File: src/rtl/buffer_r_pkg.sv
// Shared constants for the CoreUART receive-side host buffer: register map,
// status bit positions and the per-entry layout {fe, pe, data}.
package buffer_r_pkg;

  localparam logic [1:0] ADDR_DATA       = 2'b00;
  localparam logic [1:0] ADDR_STATUS     = 2'b01;
  localparam logic [1:0] ADDR_COUNT      = 2'b10;
  localparam logic [1:0] ADDR_STATUS_CLR = 2'b11;

  localparam int ST_RXRDY = 0;
  localparam int ST_FULL  = 1;
  localparam int ST_PE    = 2;
  localparam int ST_FE    = 3;
  localparam int ST_OVR   = 4;

  // Error flags sit directly above the data byte in each entry.
  localparam int FLAG_W  = 2;
  localparam int ENT_PE  = 0;
  localparam int ENT_FE  = 1;

endpackage

File: src/rtl/buffer_r_fifo.sv
// Generic count-based FIFO: a push into a full FIFO is accepted only when a
// pop happens in the same cycle; otherwise it is dropped and flagged.
module buffer_r_fifo
  import buffer_r_pkg::*;
#(
  parameter int DEPTH = 4,
  parameter int AW    = 2,
  parameter int EW    = 10
) (
  input  logic          rClk,
  input  logic          rRst,
  input  logic          push,
  input  logic          pop,
  input  logic [EW-1:0] wdata,
  output logic [EW-1:0] rdata,
  output logic          full,
  output logic          empty,
  output logic          drop,
  output logic [AW:0]   count
);

  logic [EW-1:0] mem [DEPTH];
  logic [AW-1:0] rptr_p1, wptr_p1;
  logic [AW:0]   cnt_p1;
  logic          pop_ok, push_ok;

  assign empty   = (cnt_p1 == '0);
  assign full    = (cnt_p1 == (AW+1)'(DEPTH));
  assign pop_ok  = pop && !empty;
  assign push_ok = push && (!full || pop_ok);
  assign drop    = push && !push_ok;
  assign rdata   = mem[rptr_p1];
  assign count   = cnt_p1;

  // Pointer/count stage; pointers wrap naturally because DEPTH == 2**AW.
  always_ff @(posedge rClk) begin
    if (!rRst) begin
      rptr_p1 <= '0;
      wptr_p1 <= '0;
      cnt_p1  <= '0;
    end else begin
      if (push_ok) wptr_p1 <= wptr_p1 + 1'b1;
      if (pop_ok)  rptr_p1 <= rptr_p1 + 1'b1;
      case ({push_ok, pop_ok})
        2'b10:   cnt_p1 <= cnt_p1 + 1'b1;
        2'b01:   cnt_p1 <= cnt_p1 - 1'b1;
        default: cnt_p1 <= cnt_p1;
      endcase
    end
  end

  always_ff @(posedge rClk) begin
    if (rRst && push_ok) mem[wptr_p1] <= wdata;
  end

endmodule

File: src/rtl/buffer_r.sv
// Receive-side host buffer: shifter pushes bytes with error flags, host reads
// data/status/count through a 2-bit address with a registered 1-cycle result.
module buffer_r
  import buffer_r_pkg::*;
#(
  parameter int DEPTH = 4,
  parameter int AW    = 2,
  parameter int DW    = 8
) (
  input  logic          rClk,
  input  logic          rRst,
  input  logic          rxWrEn,
  input  logic [DW-1:0] rxData,
  input  logic          rxParityErr,
  input  logic          rxFramingErr,
  input  logic          rRD,
  input  logic [1:0]    rpaddr,
  output logic [DW-1:0] rdataOut,
  output logic          rEMPTY,
  output logic          rFULL,
  output logic          rxrdy,
  output logic          rOVERRUN
);

  localparam int EW = DW + FLAG_W;

  logic [EW-1:0] ent_rd;
  logic [AW:0]   count;
  logic          drop, rd_data, rd_clr;
  logic          overrun_p1, last_pe_p1, last_fe_p1;
  logic [DW-1:0] status;

  function automatic logic [DW-1:0] pack_status(input logic ovr, input logic fe,
                                                 input logic pe, input logic full,
                                                 input logic rdy);
    logic [DW-1:0] s;
    s           = '0;
    s[ST_OVR]   = ovr;
    s[ST_FE]    = fe;
    s[ST_PE]    = pe;
    s[ST_FULL]  = full;
    s[ST_RXRDY] = rdy;
    return s;
  endfunction

  assign rd_data = rRD && (rpaddr == ADDR_DATA);
  assign rd_clr  = rRD && (rpaddr == ADDR_STATUS_CLR);

  buffer_r_fifo #(.DEPTH(DEPTH), .AW(AW), .EW(EW)) u_fifo (
    .rClk  (rClk),
    .rRst  (rRst),
    .push  (rxWrEn),
    .pop   (rd_data),
    .wdata ({rxFramingErr, rxParityErr, rxData}),
    .rdata (ent_rd),
    .full  (rFULL),
    .empty (rEMPTY),
    .drop  (drop),
    .count (count)
  );

  assign rxrdy    = !rEMPTY;
  assign rOVERRUN = overrun_p1;
  assign status   = pack_status(overrun_p1, last_fe_p1, last_pe_p1, rFULL, !rEMPTY);

  // Host read stage: decode address into rdataOut and update sticky flags.
  always_ff @(posedge rClk) begin
    if (!rRst) begin
      rdataOut   <= '0;
      overrun_p1 <= 1'b0;
      last_pe_p1 <= 1'b0;
      last_fe_p1 <= 1'b0;
    end else begin
      if (rRD) begin
        case (rpaddr)
          ADDR_DATA: begin
            if (!rEMPTY) begin
              rdataOut   <= ent_rd[DW-1:0];
              last_pe_p1 <= ent_rd[DW+ENT_PE];
              last_fe_p1 <= ent_rd[DW+ENT_FE];
            end else begin
              rdataOut <= '0;
            end
          end
          ADDR_STATUS: rdataOut <= status;
          ADDR_COUNT:  rdataOut <= DW'(count);
          default: begin
            rdataOut   <= status;
            last_pe_p1 <= 1'b0;
            last_fe_p1 <= 1'b0;
          end
        endcase
      end
      // A drop in the same cycle as a clear leaves overrun set.
      if (drop)        overrun_p1 <= 1'b1;
      else if (rd_clr) overrun_p1 <= 1'b0;
    end
  end

endmodule

File: config.mk
export PLATFORM = ihp-sg13g2
export DESIGN_NAME = buffer_r
export DESIGN_NICKNAME = d
export VERILOG_FILES = /design/src/rtl/buffer_r_pkg.sv /design/src/rtl/buffer_r_fifo.sv /design/src/rtl/buffer_r.sv
export SDC_FILE = /design/constraint.sdc
export NUM_CORES = 1
export LEC_CHECK = 0
export BUFFER_PORTS_ARGS = -buffer_cell sg13g2_buf_2
export CAP_MARGIN = 20
export CORE_ASPECT_RATIO = 0.9
export CORE_MARGIN = 30
export CORE_UTILIZATION = 60
export DETAILED_ROUTE_END_ITERATION = 8
export PLACE_DENSITY = 0.92
export SLEW_MARGIN = 15
export SYNTH_ARGS = -nofsm -noshare
export SYNTH_HDL_FRONTEND = slang
export SYNTH_HIERARCHICAL = 1
export SYNTH_SLANG_ARGS = --single-unit
File: constraint.sdc
create_clock -name rClk -period 3.07 [get_ports rClk]
set_input_delay 0.4605 -clock rClk [delete_from_list [all_inputs] [get_ports rClk]]
set_output_delay 0.4605 -clock rClk [all_outputs]
set_load 0.005 [all_outputs]
File: ihp-sg13g2_excerpts/config.mk
# Excerpt of ihp-sg13g2/config.mk
# A value set with ?= is a default, which the design's own settings replace.
export DONT_USE_CELLS += \
sg13g2_lgcp_1 \
sg13g2_sighold \
sg13g2_slgcp_1 \
sg13g2_dfrbp_2
export IO_PLACER_V ?= Metal2
export IO_PLACER_H ?= Metal3
export CORE_MARGIN ?= 17.5
export PLACE_DENSITY ?= 0.65
export MIN_ROUTING_LAYER    ?= Metal2
export MAX_ROUTING_LAYER    ?= Metal5
File: ihp-sg13g2_excerpts/tech.lef
# Excerpt of ihp-sg13g2/lef/sg13g2_tech.lef
LAYER Metal2
  TYPE ROUTING ;
  DIRECTION VERTICAL ;
  PITCH 0.48 ;
  WIDTH 0.20 ;
END Metal2
LAYER Metal3
  TYPE ROUTING ;
  DIRECTION HORIZONTAL ;
  PITCH 0.42 ;
  WIDTH 0.20 ;
END Metal3
LAYER Metal4
  TYPE ROUTING ;
  DIRECTION VERTICAL ;
  PITCH 0.48 ;
  WIDTH 0.20 ;
END Metal4
LAYER Metal5
  TYPE ROUTING ;
  DIRECTION HORIZONTAL ;
  PITCH 0.42 ;
  WIDTH 0.20 ;
END Metal5
# Excerpt of ihp-sg13g2/lef/sg13g2_stdcell.lef
SITE CoreSite
  CLASS CORE ;
  SIZE 0.48 BY 3.78 ;
END CoreSite
File: ihp-sg13g2_excerpts/setRC.tcl
# Excerpt of ihp-sg13g2/setRC.tcl
# Resistance in kohm and capacitance in pF, per um of wire. Final timing uses extracted values instead.
set_layer_rc -layer Metal2 -resistance 2.53519E-03 -capacitance 1.69121E-04
set_layer_rc -layer Metal3 -resistance 1.54329E-03 -capacitance 1.82832E-04
set_layer_rc -layer Metal4 -resistance 6.31424E-04 -capacitance 1.66454E-04
set_layer_rc -layer Metal5 -resistance 6.84051E-04 -capacitance 8.57431E-05
set_wire_rc -signal -resistance 2.07259E-03 -capacitance 1.73072E-04
set_wire_rc -clock -resistance 2.48603E-03 -capacitance 1.44812E-04
File: ihp-sg13g2_excerpts/cells.lib
/* Excerpt of the cell library that the flow read, with its values unchanged. It holds, for a
   selection of cell families, the type with the most instances after synthesis (run 1). Some cells
   of the worst setup path after synthesis (run 1) are included. Delay tables are given for some
   arcs of that path, cut to the rows and columns near its slews and loads. Where several tables fit
   an arc's edges, the slowest sets its delay; tables that set no delay on this path are left out.
   Other cells, attributes and tables are omitted. */
/* ihp-sg13g2/lib/sg13g2_stdcell_typ_1p20V_25C.lib */
library (sg13g2_stdcell_typ_1p20V_25C) {
  delay_model : table_lookup;
  capacitive_load_unit (1,pf);
  leakage_power_unit : "1pW";
  time_unit : "1ns";
  voltage_unit : "1V";
  nom_temperature : 25;
  nom_voltage : 1.2;
  operating_conditions (sg13g2_stdcell_typ_1p20V_25C) {
    process : 1;
    temperature : 25;
    voltage : 1.2;
  }
  lu_table_template (TIMING_DELAY_7x7ds1) {
    variable_1 : input_net_transition;
    variable_2 : total_output_net_capacitance;
  }
  cell (sg13g2_a21oi_1) {
    area : 9.072;
    cell_leakage_power : 114.477;
    pin (Y) {
      direction : "output";
      function : "!((A1*A2)+B1)";
    }
    pin (A1) {
      direction : "input";
      capacitance : 0.00301392;
      rise_capacitance : 0.00298592;
      fall_capacitance : 0.00304192;
    }
    pin (A2) {
      direction : "input";
      capacitance : 0.00304949;
      rise_capacitance : 0.00309582;
      fall_capacitance : 0.00300316;
    }
    pin (B1) {
      direction : "input";
      capacitance : 0.00287829;
      rise_capacitance : 0.0029488;
      fall_capacitance : 0.00280779;
    }
  }
  cell (sg13g2_buf_4) {
    area : 14.5152;
    pin (X) {
      direction : "output";
      function : "A";
      timing () {
        related_pin : "A";
        timing_sense : positive_unate;
        timing_type : combinational;
        cell_fall (TIMING_DELAY_7x7ds1) {
          index_1 ("0.0966, 0.174");
          index_2 ("0.001, 0.0936");
          values ( \
            "0.0998451, 0.165055", \
            "0.124525, 0.191821" \
          );
        }
      }
    }
    pin (A) {
      direction : "input";
      capacitance : 0.00370215;
      rise_capacitance : 0.0038592;
      fall_capacitance : 0.00354511;
    }
  }
  cell (sg13g2_dfrbpq_1) {
    area : 48.9888;
    cell_leakage_power : 510.516;
    pin (Q) {
      direction : "output";
      function : "IQ";
    }
    pin (CLK) {
      direction : "input";
      capacitance : 0.00276968;
      rise_capacitance : 0.00296935;
      fall_capacitance : 0.00253673;
    }
    pin (D) {
      direction : "input";
      capacitance : 0.00141962;
      rise_capacitance : 0.00140953;
      fall_capacitance : 0.00142972;
    }
    pin (RESET_B) {
      direction : "input";
      capacitance : 0.00508666;
      rise_capacitance : 0.00509659;
      fall_capacitance : 0.00507838;
    }
    ff (IQ,IQN) {
      clear : "RESET_B'";
      clocked_on : "CLK";
      next_state : "D";
    }
  }
  cell (sg13g2_inv_1) {
    area : 5.4432;
    pin (Y) {
      direction : "output";
      function : "!(A)";
      timing () {
        related_pin : "A";
        timing_sense : negative_unate;
        timing_type : combinational;
        cell_fall (TIMING_DELAY_7x7ds1) {
          index_1 ("0.0186, 0.0966, 0.174");
          index_2 ("0.001, 0.0234");
          values ( \
            "0.0198838, 0.0721482", \
            "0.0396842, 0.11785", \
            "0.0504068, 0.151895" \
          );
        }
      }
    }
    pin (A) {
      direction : "input";
      capacitance : 0.00286745;
      rise_capacitance : 0.0029192;
      fall_capacitance : 0.00281571;
    }
  }
  cell (sg13g2_mux2_1) {
    area : 18.144;
    cell_leakage_power : 246.339;
    pin (X) {
      direction : "output";
      function : "(!S*A0)+(S*A1)";
      timing () {
        related_pin : "S";
        timing_sense : negative_unate;
        timing_type : combinational;
        when : "(A0 * !A1)";
        cell_rise (TIMING_DELAY_7x7ds1) {
          index_1 ("0.0186, 0.0966");
          index_2 ("0.001, 0.0234");
          values ( \
            "0.115562, 0.184804", \
            "0.148863, 0.218209" \
          );
        }
      }
    }
    pin (A0) {
      direction : "input";
      capacitance : 0.00278055;
      rise_capacitance : 0.00282301;
      fall_capacitance : 0.00273808;
    }
    pin (A1) {
      direction : "input";
      capacitance : 0.00288461;
      rise_capacitance : 0.0029269;
      fall_capacitance : 0.00284232;
    }
    pin (S) {
      direction : "input";
      capacitance : 0.00505031;
      rise_capacitance : 0.00509659;
      fall_capacitance : 0.00500403;
    }
  }
  cell (sg13g2_nand4_1) {
    area : 10.8864;
    pin (Y) {
      direction : "output";
      function : "!(A*B*C*D)";
      timing () {
        related_pin : "C";
        timing_sense : negative_unate;
        timing_type : combinational;
        cell_fall (TIMING_DELAY_7x7ds1) {
          index_1 ("0.0186, 0.0966");
          index_2 ("0.001, 0.0234");
          values ( \
            "0.0791897, 0.257114", \
            "0.10484, 0.287102" \
          );
        }
      }
    }
    pin (A) {
      direction : "input";
      capacitance : 0.00287103;
      rise_capacitance : 0.00290247;
      fall_capacitance : 0.00283958;
    }
    pin (B) {
      direction : "input";
      capacitance : 0.00301034;
      rise_capacitance : 0.00310698;
      fall_capacitance : 0.00291369;
    }
    pin (C) {
      direction : "input";
      capacitance : 0.00302907;
      rise_capacitance : 0.00313842;
      fall_capacitance : 0.00291972;
    }
    pin (D) {
      direction : "input";
      capacitance : 0.00299934;
      rise_capacitance : 0.00312127;
      fall_capacitance : 0.00287742;
    }
  }
  cell (sg13g2_o21ai_1) {
    area : 9.072;
    cell_leakage_power : 126.64;
    pin (Y) {
      direction : "output";
      function : "!((A1+A2)*B1)";
    }
    pin (A1) {
      direction : "input";
      capacitance : 0.00337155;
      rise_capacitance : 0.00346418;
      fall_capacitance : 0.00327892;
    }
    pin (A2) {
      direction : "input";
      capacitance : 0.0033406;
      rise_capacitance : 0.00352754;
      fall_capacitance : 0.00315366;
    }
    pin (B1) {
      direction : "input";
      capacitance : 0.00320963;
      rise_capacitance : 0.00329962;
      fall_capacitance : 0.00311964;
    }
  }
  cell (sg13g2_or2_1) {
    area : 9.072;
    pin (X) {
      direction : "output";
      function : "(A+B)";
      timing () {
        related_pin : "B";
        timing_sense : positive_unate;
        timing_type : combinational;
        cell_rise (TIMING_DELAY_7x7ds1) {
          index_1 ("0.174, 0.3294");
          index_2 ("0.001, 0.0234, 0.039");
          values ( \
            "0.107793, 0.174958, 0.218268", \
            "0.137422, 0.208057, 0.251153" \
          );
        }
      }
    }
    pin (A) {
      direction : "input";
      capacitance : 0.00246875;
      rise_capacitance : 0.0024593;
      fall_capacitance : 0.00247819;
    }
    pin (B) {
      direction : "input";
      capacitance : 0.00229712;
      rise_capacitance : 0.00234896;
      fall_capacitance : 0.00224527;
    }
  }
}
# After elaboration in Yosys (flattened, before gate mapping)
# Memories as Yosys holds them, arrays and structs flattened. A register that Yosys moved wholly into a read port is not among the register bits.
# Index checks and enable logic that the tools add are counted.
# word_totals
regBits,18
ram_bits,40
out_inout_bits,12
wordCells,49
memories,1
# classes
addsub,4
eq_ne,7
n_mux,13
n_bitwise,1
reduce_logical,16
# mem_list
name,words,width,rd,rd_clocked_by_memory_dff,wr,line_no,rtl
u_fifo.mem,4,10,1,1,1,buffer_r_fifo.sv:22,logic [EW-1:0] mem [DEPTH];
# ops
cell,n
$pmux W8 S2,1
$mux W8,1
$eq A2 B2 Y1 const B,3
$logic_and A1 B1 Y1,6
$mux W1,6
$pmux W3 S2,1
$add A2 B1 Y2 const B,2
$eq A2 B1 Y1 const B,2
$mux W2,2
$pmux W1 S2,2
$reduce_bool A2 Y1,2
$add A3 B1 Y3 const B,1
$eq A3 B3 Y1 const B,1
$logic_not A1 Y1,3
$logic_not A3 Y1,1
$reduce_and A3 Y1,1
$sub A3 B1 Y3 const B,1
$logic_not A2 Y1,1
$ne A2 B2 Y1 const B,1
$reduce_or A2 Y1,1
$logic_or A1 B1 Y1,1
$not A1 Y1,1

# Logic depth before layout (Yosys ltp)
# Gate-level depths: netlist (run 1).
# depth
ltp_word,8
ltp_mapped,7
ltp_nobuf,6

# Modules after synthesis
# Netlist (run 1), hierarchy kept.
# by_module_without_submodules
mod,n_inst,cells_per_inst,area_per_inst_um2
buffer_r_fifo,1,158,4066.1
buffer_r,1,63,1046.8

# Least setup slack after synthesis (run 1)
# Ideal clock, no wire load.
# synth_timing
path_type,input-to-reg
start,in rRD
end,mem u_fifo.mem[1][1]
arrival_ns,1.422
required_ns,2.952
slack_ns,1.530
stages,7
path_buffers,1
cell_sequence,inv_1 > nor3_1 > or2_1 > or2_2 > nand4_1 > buf_4 > mux2_1
# synth_via
elab_chain_cells,7
# synth_lines
item,line_no,rtl
from (decl),buffer_r.sv:16,"input logic rRD,"
$logic_and A1 B1 Y1,buffer_r.sv:46,assign rd_data = rRD && (rpaddr == ADDR_DATA);
via rd_data,buffer_r.sv:29,"logic drop, rd_data, rd_clr;"
$logic_and A1 B1 Y1,buffer_r_fifo.sv:29,assign pop_ok = pop && !empty;
$logic_or A1 B1 Y1,buffer_r_fifo.sv:30,assign push_ok = push && (!full || pop_ok);
$logic_and A1 B1 Y1,buffer_r_fifo.sv:30,
$logic_and A1 B1 Y1,buffer_r_fifo.sv:53,if (rRst && push_ok) mem[wptr_p1] <= wdata;
$mux W1,buffer_r_fifo.sv:53,
$mux W1 (not written as such),buffer_r_fifo.sv:53,
to (decl),buffer_r_fifo.sv:22,
# The timed path passes the listed nets, and every way through them passes these cells.

# Worst setup path after layout (run 1)
# layout_timing
start,in rRD
end,mem u_fifo.mem[1][7]
# Same word-level chain as after synthesis.

# Cells and area after synthesis (run 1), for the excerpt's cell types
# synth_cells_by_type
lib_cell,n,total_area_um2
dfrbpq_1,60,2939.3
mux2_1,40,725.8
a21oi_1,15,136.1
o21ai_1,13,117.9
inv_1,6,32.7
nand4_1,4,43.5
buf_4,2,29.0
or2_1,1,9.1
other types (23),80,1079.5
total,221,5112.9

# Worst setup path after synthesis (run 1), arc by arc
# Ideal clock, no wire load.
# synth_path_start
path_type,input-to-reg
port_arrival_ns,0.4605
# synth_arcs
lib_cell,arc,edge_in_out,input_slew_ns,load_cap_pF,arc_delay_ns
inv_1,A->Y,rise->fall,0.0000,0.0177,0.0495
nor3_1,A->Y,fall->rise,0.0552,0.0196,0.2550
or2_1,B->X,rise->rise,0.2785,0.0053,0.1412
or2_2,B->X,rise->rise,0.0413,0.0123,0.0918
nand4_1,C->Y,rise->fall,0.0404,0.0086,0.1468
buf_4,A->X,fall->fall,0.1346,0.0482,0.1457
mux2_1,S->X,fall->rise,0.0538,0.0014,0.1319
# synth_path_end
arrival_ns,1.4223
required_ns,2.9522
slack_ns,1.5299

==> impl_metrics.yaml, run 1 <==
outcome:
  outcome: "finished, violations left"
  violations: "fanout limit"
critical_path:
  worst_setup_path_start_kind: "input pin"
  crit_slowest_cell: "nand4_1"
  r2r_end: "u_fifo/mem[1][7]"
  required_ns: 3.28
  cp_cell_sequence: "buf_2, inv_1, nor3_1, or2_1, or2_2, nand4_1, buf_1, mux2_1"
  max_stage_delay_ns: 0.40
  worstPathArrival_ns: 2.04
  crit_fanout: 7
  r2r-start: "u_fifo/count[1]"
  end_kind: "register"
  regToRegSetupSlack_ns: 1.53
  crit_type: "in2reg"
  rr_worst_depth: 6
power_and_ir_drop:
  power_leakage_nw: 184.2
  peakVddDrop_mv: 1.898
  p_per_area_mw_per_mm2: 333.8
timing:
  hold_viol: 0
  drv_fanout: 1
  fin_crit_sh: 0.5952
  setup_slack_ns: 1.243
  slew_viol_final: 0
  max_freq_ghz: 0.5473
  worst_pin_slew_ns: 0.4519
  min_period_ns: 1.827
  setup_tns_ns: 0
  skew_ns: 0.005673
  rsz0062_at_grt: "no"
  setup_viol: 0
  relSlewSlack: 0.8198
clock_network:
  cts_setup_buffers: 0
  cts_max_level: 4
  cts.clk_slew.worst_paths_ns: 0.03
  cts-root-buf: "buf_4"
  ctsLongestPathBuffers: 2
  cts_hold_buf: 0
  cts-buffers-inserted: 17
  cts_resized: 0
  cts_tree: "built"
  clkSinkCount: 60
  worstSkewPairLatency_ns: 0.33
grt:
  grt_remaining_overflow: 0
  antenna_found_initial: 0
  grt_usage: 0.05079
  grt_max_degree: 17
  grt_pass1_vias: 1980
  grt_pass1_wl_um: 12740
die:
  dieArea_mm2: 0.02321
  die_x_um: 157.3
  fp.dieH_um: 147.6
  core_area_mm2: 0.008430
  floorplan.initialDensity: 0.6065
  rows: 23
  taps: 0
  ios: 28
route:
  drcViolationCount: 0
  wl_per_cell_um: 24.88
  wirelength_um: 8209
  ant_nets: 0
  drt_pass1_iterations: 4
  detail_route.iter0.violations: 142
  num_vias: 1847
  vias_per_cell: 5.597
synthesis:
  ys_ff_latch: 60
  ys_seq_area_frac: 0.5749
  synth.cell_area_mm2: 0.005113
  synth_top_area_cell: "dfrbpq_1"
  avgSynthCellArea_um2: 23.14
  synth_warnings: 4
  synth.area.top_cells: "dfrbpq_1 57%, mux2_1 14%, mux4_1 7.5%, a21oi_1 2.7%, o21ai_1 2.3%"
  yosysUniqueCellTypes: 31
  synth_top_area_share: 0.5749
  synthCells: 221
layout:
  syn_to_final_growth_pct: 20.05
  final_util: 0.7282
  nets: 344
  drive_above_1_share: 0.1424
  antenna_cells: 0
  fill_cells: 352
min_path:
  min_path_cells: 2
  hp-class: "reg2reg"
  hp-start: "rdataOut[5]"
  whs_endpoint: "rdataOut[5]"
placed_design:
  place_hpwl_um: 6408
  pre_cts_ws_ns: 0.9124
  finalWeightedCongestion: 0.4770
  port_buffers: 27
flow_run:
  drv_cap: 0
[routing by layer]
metal | vias to the layer above | global-route usage | routed length, µm | share of wire
Metal1 | 1016 | - | - | -
Metal4 | 0 | 0 | 162 | 0.020
Metal5 | - | 0 | 0 | 0
Metal2 | 803 | 0.1250 | 4396 | 0.54
Metal3 | 28 | 0.08241 | 3650 | 0.44
[Yosys cell counts (all sizes together)]
master  number
dfrbpq      60
mux2        40
a21oi       15
o21ai       13
buf         11
nor2        11
mux4        10
nand2       10
nand3        7
and2         6
inv          6
nor3         5
nand4        4
nor2b        4
nand2b       3
a221oi       2
a22oi        2
nand3b       2
or2          2
or3          2
tiehi        2
xor2         2
a21o         1
xnor2        1
[power breakdown]
part / internal, W / total (W) / switching (W)
clock network: 0.000395 / 0.000615 / 0.000219
logic: 0.000102 / 0.000165 / 0.0000629
registers: 0.00122 / 0.00127 / 0.0000454
[how the worst max path moves through the flow]
stage                     start                to  slack (ns)  depth (start not counted)
after floorplan             rRD  u_fifo/mem[1][1]        1.53                          7
after global placement      rRD  u_fifo/mem[3][0]        0.93                          8
after detailed placement    rRD  u_fifo/mem[1][7]        0.91                          8
after CTS                   rRD  u_fifo/mem[1][7]        1.25                          8
after global routing        rRD  u_fifo/mem[1][1]        1.14                          8
final                       rRD  u_fifo/mem[1][7]        1.24                          8
[layout make-up]
type	instances	area [µm²]	share of cell area
timing repair buffer	41	346.6	0.05646
inverter	6	32.66	0.005321
multi-input combinational	142	1970	0.3210
tie	60	435.5	0.07094
sequential	60	2939	0.4789
clock buffer	17	391.9	0.06385
clock inverter	4	21.77	0.003547
[logic make-up (layout without fill, tap and decap cells)]
| family | count (synthesis) | after routing | share of synthesized area |
|---|---|---|---|
| buffers and inverters | 17 | 68 | 0.03691 |
| multiplexers | 50 | 50 | 0.2165 |
| AO/OA/AOI/OAI | 33 | 33 | 0.06209 |
| XOR/XNOR | 3 | 3 | 0.008517 |
| flip-flops | 60 | 60 | 0.5749 |
| AND/OR/NAND/NOR | 56 | 56 | 0.09830 |
| other | 2 | 60 | 0.002839 |
[sequential cells by signal, indices dropped and copies added (netlist names), named ones only]
register / flops
u_fifo/rptr_p1: 2
rdataOut: 8
last_pe_p1: 1
u_fifo/wptr_p1: 2
last_fe_p1: 1
rOVERRUN: 1
u_fifo/count: 3
u_fifo/mem: 40
[per-stage QoR]
stage               instances  total power [W]  instance area, µm²  hold slack [ns]
floorplan                 279         0.001391                5534           0.2712
global placement          309         0.001437                5724           0.2849
detailed placement        309         0.001445                5724           0.2879
CTS                       330         0.002061                6138           0.2979
global route              330         0.002115                6138           0.3190
finish                    330         0.002049                6138           0.2993
[cells in the final DEF (no fill, tap or decap), drive strengths merged]
cell type,count
nor2b,4
tiehi,60
a221oi,2
a21o,1
a21oi,15
nand2,10
inv,10
nand4,4
and2,6
nand3b,2
dfrbpq,60
nor2,11
xnor2,1
buf,58
nand3,7
or3,2
o21ai,13
a22oi,2
nor3,5
mux4,10
mux2,40
or2,2
nand2b,3
xor2,2
[critical path, delay by kind of cell]
family | cells | cell delay [ns]
AND/OR/NAND/NOR | 4 | 0.99
buffers and inverters | 3 | 0.42
multiplexers | 1 | 0.17
No activity file was read; power rests on OpenSTA's default activity.
==> run 2, diff against run 1 <==
--- a/config.mk
+++ b/config.mk
@@ -9,9 +9,9 @@
 export CAP_MARGIN = 20
 export CORE_ASPECT_RATIO = 0.9
 export CORE_MARGIN = 30
-export CORE_UTILIZATION = 60
+export CORE_UTILIZATION = 52
 export DETAILED_ROUTE_END_ITERATION = 8
-export PLACE_DENSITY = 0.92
+export PLACE_DENSITY = 0.85
 export SLEW_MARGIN = 15
 export SYNTH_ARGS = -nofsm -noshare
 export SYNTH_HDL_FRONTEND = slang
==> constraint.sdc (replaced) <==
create_clock -name rClk -period 1.6 [get_ports rClk]
set_input_delay 0.24 -clock rClk [delete_from_list [all_inputs] [get_ports rClk]]
set_output_delay 0.24 -clock rClk [all_outputs]
set_load 0.005 [all_outputs]
==> impl_metrics.yaml, run 2 (synthesis gave the netlist of run 1 again) <==
outcome:
  outcome: "finished, violations left"
  violations: "fanout limit"
clock_network:
  cts-root-buf: "buf_4"
  cts_resized: 0
  cts_hold_buf: 0
  cts-buffers-inserted: 17
  clkSinkCount: 60
  worstSkewPairLatency_ns: 0.33
  cts_setup_buffers: 0
  cts_max_level: 4
  cts.clk_slew.worst_paths_ns: 0.03
  ctsLongestPathBuffers: 2
  cts_tree: "built"
grt:
  use_metal3: 0.07834
  grt_max_degree: 17
  busiest_layer: "Metal2"
  grt_pass1_vias: 2076
  gr-usage-metal4: 0
  antenna_found_initial: 0
  grt_usage: 0.04792
  grt_pass1_wl_um: 13180
  grtUsagemetal2: 0.1170
  grt_remaining_overflow: 0
timing:
  drv_fanout: 1
  rsz0062_at_grt: "no"
  min_period_ns: 1.400
  setup_tns_ns: 0
  hold_viol: 0
  skew_ns: 0.004379
  worst_pin_slew_ns: 0.4146
  max_freq_ghz: 0.7142
  fin_crit_sh: 0.8751
  relSlewSlack: 0.8346
  slew_viol_final: 0
  setup_slack_ns: 0.1999
  setup_viol: 0
critical_path:
  crit_fanout: 7
  regToRegSetupSlack_ns: 0.34
  worstPathArrival_ns: 1.16
  required_ns: 1.36
  cp_cell_sequence: "nor3_1, inv_1, buf_2"
  crit_slowest_cell: "nor3_1"
  rr_worst_depth: 5
  worst_setup_path_start_kind: "register"
  crit_type: "reg2out"
  startpoint: "u_fifo/count[2]"
  r2r-start: "u_fifo/count[2]"
  endpoint: "rxrdy"
  end_kind: "output port"
  max_stage_delay_ns: 0.38
  r2r_end: "rdataOut[4]"
min_path:
  hp-class: "in2reg"
  hp-start: "rxData[1]"
flow_run:
  drv_cap: 0
die:
  core_area_mm2: 0.009449
  floorplan.initialDensity: 0.5411
  rows: 24
  dieArea_mm2: 0.02535
  die_x_um: 164.5
  taps: 0
  ios: 28
  fp.dieH_um: 154.1
route:
  wl_metal3_um: 3813
  ant_nets: 0
  wl_metal4_um: 149
  vias_per_cell: 5.725
  drt_pass1_iterations: 4
  detail_route.iter0.violations: 87
  wirelength_um: 8513
  wl_metal2_um: 4543
  wl_per_cell_um: 25.49
  drcViolationCount: 0
  num_vias: 1912
placed_design:
  dp.cells: 313
  placed_area_mm2: 0.005755
  place_hpwl_um: 6643
  pre_cts_ws_ns: 0.2040
  finalWeightedCongestion: 0.4924
  port_buffers: 27
layout:
  final_util: 0.6528
  layout.cells.non_filler: 334
  drive_above_1_share: 0.1437
  multi_input_area_mm2: 0.001970
  largest_register: "u_fifo/mem"
  antenna_cells: 0
  stdcell_area_mm2: 0.006169
  layout_common_cells: "60 x dfrbpq_1, 60 x tiehi, 40 x mux2_1"
  seq_area_mm2: 0.002939
  nets: 348
  largest_register_ffs: 40
  syn_to_final_growth_pct: 20.65
  fill_cells: 451
power_and_ir_drop:
  p_per_area_mw_per_mm2: 637.2
  peakVddDrop_mv: 4.775
  power_leakage_nw: 243.3
run 2: worst min-delay path by stage:
stage	to	cells after the start	slack (ns)
after floorplan	last_pe_p1	2	0.27
after global placement	last_pe_p1	2	0.28
after detailed placement	last_pe_p1	2	0.29
after CTS	u_fifo/mem[2][6]	2	0.11
after global routing	u_fifo/mem[3][5]	2	0.10
final	u_fifo/mem[1][1]	2	0.12
run 2: layer usage:
| metal | part of all wire | vias up |
|---|---|---|
| Metal5 | 0.00070 | - |
| Metal4 | 0.018 | 2 |
| Metal3 | 0.45 | 32 |
| Metal2 | 0.53 | 857 |
| Metal1 | - | 1021 |
run 2: metrics by stage:
stage	power [W]	hold WS (ns)
2_1_floorplan	0.002670	0.2712
3_3_place_gp	0.002758	0.2846
3_5_place_dp	0.002776	0.2881
4_1_cts	0.003953	0.1110
5_1_grt	0.004053	0.1021
6_report	0.003931	0.1220
run 2: worst max-delay path, delay by kind of cell, from the launching register on:
| family | cells | cell delay (ns) |
|---|---|---|
| buffers and inverters | 2 | 0.21 |
| DFF | 1 | 0.24 |
| and+or+nand+nor | 1 | 0.38 |
run 2: final cells by class:
class	count	area share
multi-input cells	142	0.3194
tie cells	60	0.07059
clock buffers	17	0.06353
flip-flops and latches	60	0.4765
inverters	6	0.005294
clock inverters	4	0.003529
repair buffers	45	0.06118
run 2: report_power, final:
group,internal (W),switching [W]
sequential,0.00235,0.0000894
combinational,0.000196,0.000122
clock,0.000759,0.000416
total,0.00330,0.000627
==> run 3, diff against run 2 <==
--- a/config.mk
+++ b/config.mk
@@ -9,9 +9,9 @@
 export CAP_MARGIN = 20
 export CORE_ASPECT_RATIO = 0.9
 export CORE_MARGIN = 30
-export CORE_UTILIZATION = 52
+export CORE_UTILIZATION = 35
 export DETAILED_ROUTE_END_ITERATION = 8
-export PLACE_DENSITY = 0.85
+export PLACE_DENSITY = 0.63
 export SLEW_MARGIN = 15
 export SYNTH_ARGS = -nofsm -noshare
 export SYNTH_HDL_FRONTEND = slang
==> impl_metrics.yaml, run 3 (synthesis gave the netlist of run 1 again) <==
outcome:
  outcome: "finished, violations left"
  violations: "fanout limit"
placed_design:
  place_hpwl_um: 6539
  dp.cells: 314
  placed_area_mm2: 0.005763
  port_buffers: 27
  finalWeightedCongestion: 0.4867
die:
  core_area_mm2: 0.01437
  rows: 30
  dieArea_mm2: 0.03273
  ios: 28
  taps: 0
  fp.dieH_um: 174.7
  die_x_um: 187.4
  floorplan.initialDensity: 0.3558
clock_network:
  cts_max_level: 4
  cts-buffers-inserted: 17
  clkSinkCount: 60
  cts_hold_buf: 0
  cts_resized: 0
  cts.clk_slew.worst_paths_ns: 0.03
  ctsLongestPathBuffers: 2
  cts_tree: "built"
  cts-root-buf: "buf_4"
  worstSkewPairLatency_ns: 0.33
  cts_setup_buffers: 0
critical_path:
  max_stage_delay_ns: 0.39
  crit_cells: 3
  r2r-start: "u_fifo/count[2]"
  crit_type: "reg2out"
  crit_buf_inv: 2
  crit_fanout: 7
  worst_setup_path_start_kind: "register"
  crit_slowest_cell: "nor3_1"
  critPathTopFamily: "simple AND/OR/NAND/NOR gates"
  required_ns: 1.36
  r2r_end: "rdataOut[3]"
  worstPathArrival_ns: 1.20
  endpoint: "rxrdy"
  cp_cell_sequence: "nor3_1, inv_1, buf_2"
  end_kind: "output port"
  regToRegSetupSlack_ns: 0.36
  startpoint: "u_fifo/count[2]"
  rr_worst_depth: 5
power_and_ir_drop:
  p_per_area_mw_per_mm2: 635.2
  p_sw_frac: 0.1577
  p_sw_w: 0.0006189
  power_frac_clock: 0.300
  seq_power_share: 0.620
  power_leakage_nw: 545.6
  p_int_w: 0.003304
  comb_power_share: 0.080
  power_w: 0.003923
  peakVddDrop_mv: 6.858
layout:
  final_util: 0.4298
  antenna_cells: 0
  layout_common_cells: "60 x dfrbpq_1, 60 x tiehi, 40 x mux2_1"
  stdcell_area_mm2: 0.006176
  multi_input_area_mm2: 0.001970
  drive_above_1_share: 0.1433
  largest_register: "u_fifo/mem"
  fill_cells: 850
  seq_area_mm2: 0.002939
  nets: 349
  largest_register_ffs: 40
  layout.cells.non_filler: 335
  syn_to_final_growth_pct: 20.79
route:
  wl_per_cell_um: 25.25
  drt_pass1_iterations: 4
  detail_route.iter0.violations: 73
  wl_metal2_um: 4349
  drcViolationCount: 0
  wl_metal4_um: 144
  top_layer: "Metal4"
  ant_nets: 0
  vias_per_cell: 5.600
  wl_metal3_um: 3964
  wirelength_um: 8458
  num_vias: 1876
grt:
  grt_usage: 0.03688
  antenna_found_initial: 0
  grt_pass1_wl_um: 13490
  grt_remaining_overflow: 0
  grt_max_degree: 17
  grt_pass1_vias: 2099
timing:
  min_period_ns: 1.436
  slew_viol_final: 0
  skew_ns: 0.003433
  setup_tns_ns: 0
  relSlewSlack: 0.8273
  worst_pin_slew_ns: 0.4329
  rsz0062_at_grt: "no"
  max_freq_ghz: 0.6964
  fin_crit_sh: 0.8975
  drv_fanout: 1
  setup_viol: 0
  hold_viol: 0
min_path:
  hp-class: "in2reg"
flow_run:
  drv_cap: 0
run 3: worst min-delay path by stage:
stage,startpoint,end,slack [ns],depth (start not counted)
floorplan,last_pe_p1,last_pe_p1,0.27,2
global placement,last_pe_p1,last_pe_p1,0.29,2
detailed placement,rdataOut[6],rdataOut[6],0.29,2
CTS,rxData[0],u_fifo/mem[1][0],0.11,2
global route,rxData[0],u_fifo/mem[1][0],0.1,2
finish,rxData[0],u_fifo/mem[1][0],0.12,2
run 3: worst reg2reg max path, delay by kind of cell (launching register included):
kind	cells	stage delay (ns)
flops	1	0.24
compound gates	2	0.20
buf+inv	1	0.16
simple gates	2	0.53
run 3: metal layers:
metal | GRT usage | vias up
Metal1 | - | 1019
Metal2 | 0.08629 | 829
Metal5 | 0 | -
Metal4 | 0 | 0
Metal3 | 0.06358 | 28
run 3: per-stage QoR:
stage | worst slack (ns) | hold slack, ns
floorplan | 0.2804 | 0.2712
global placement | 0.1798 | 0.2867
detailed placement | 0.1915 | 0.2888
CTS | 0.1527 | 0.1112
global route | 0.06211 | 0.09603
finish | 0.1640 | 0.1238
run 3: layout make-up:
type                       instances  area share
clock buffer                      17     0.06345
clock inverter                     4    0.003525
inverter                           6    0.005288
multi-input combinational        142      0.3190
sequential                        60      0.4759
tie                               60     0.07051
timing repair buffer              46     0.06228
run 3: power by group through the flow:
stage	combinational, W	clock, W	sequential [W]
finish	0.000315	0.00118	0.00243
floorplan	0.000250	0	0.00242
global route	0.000352	0.00127	0.00245
detailed placement	0.000318	0	0.00245
CTS	0.000321	0.00121	0.00244
global placement	0.000313	0	0.00245
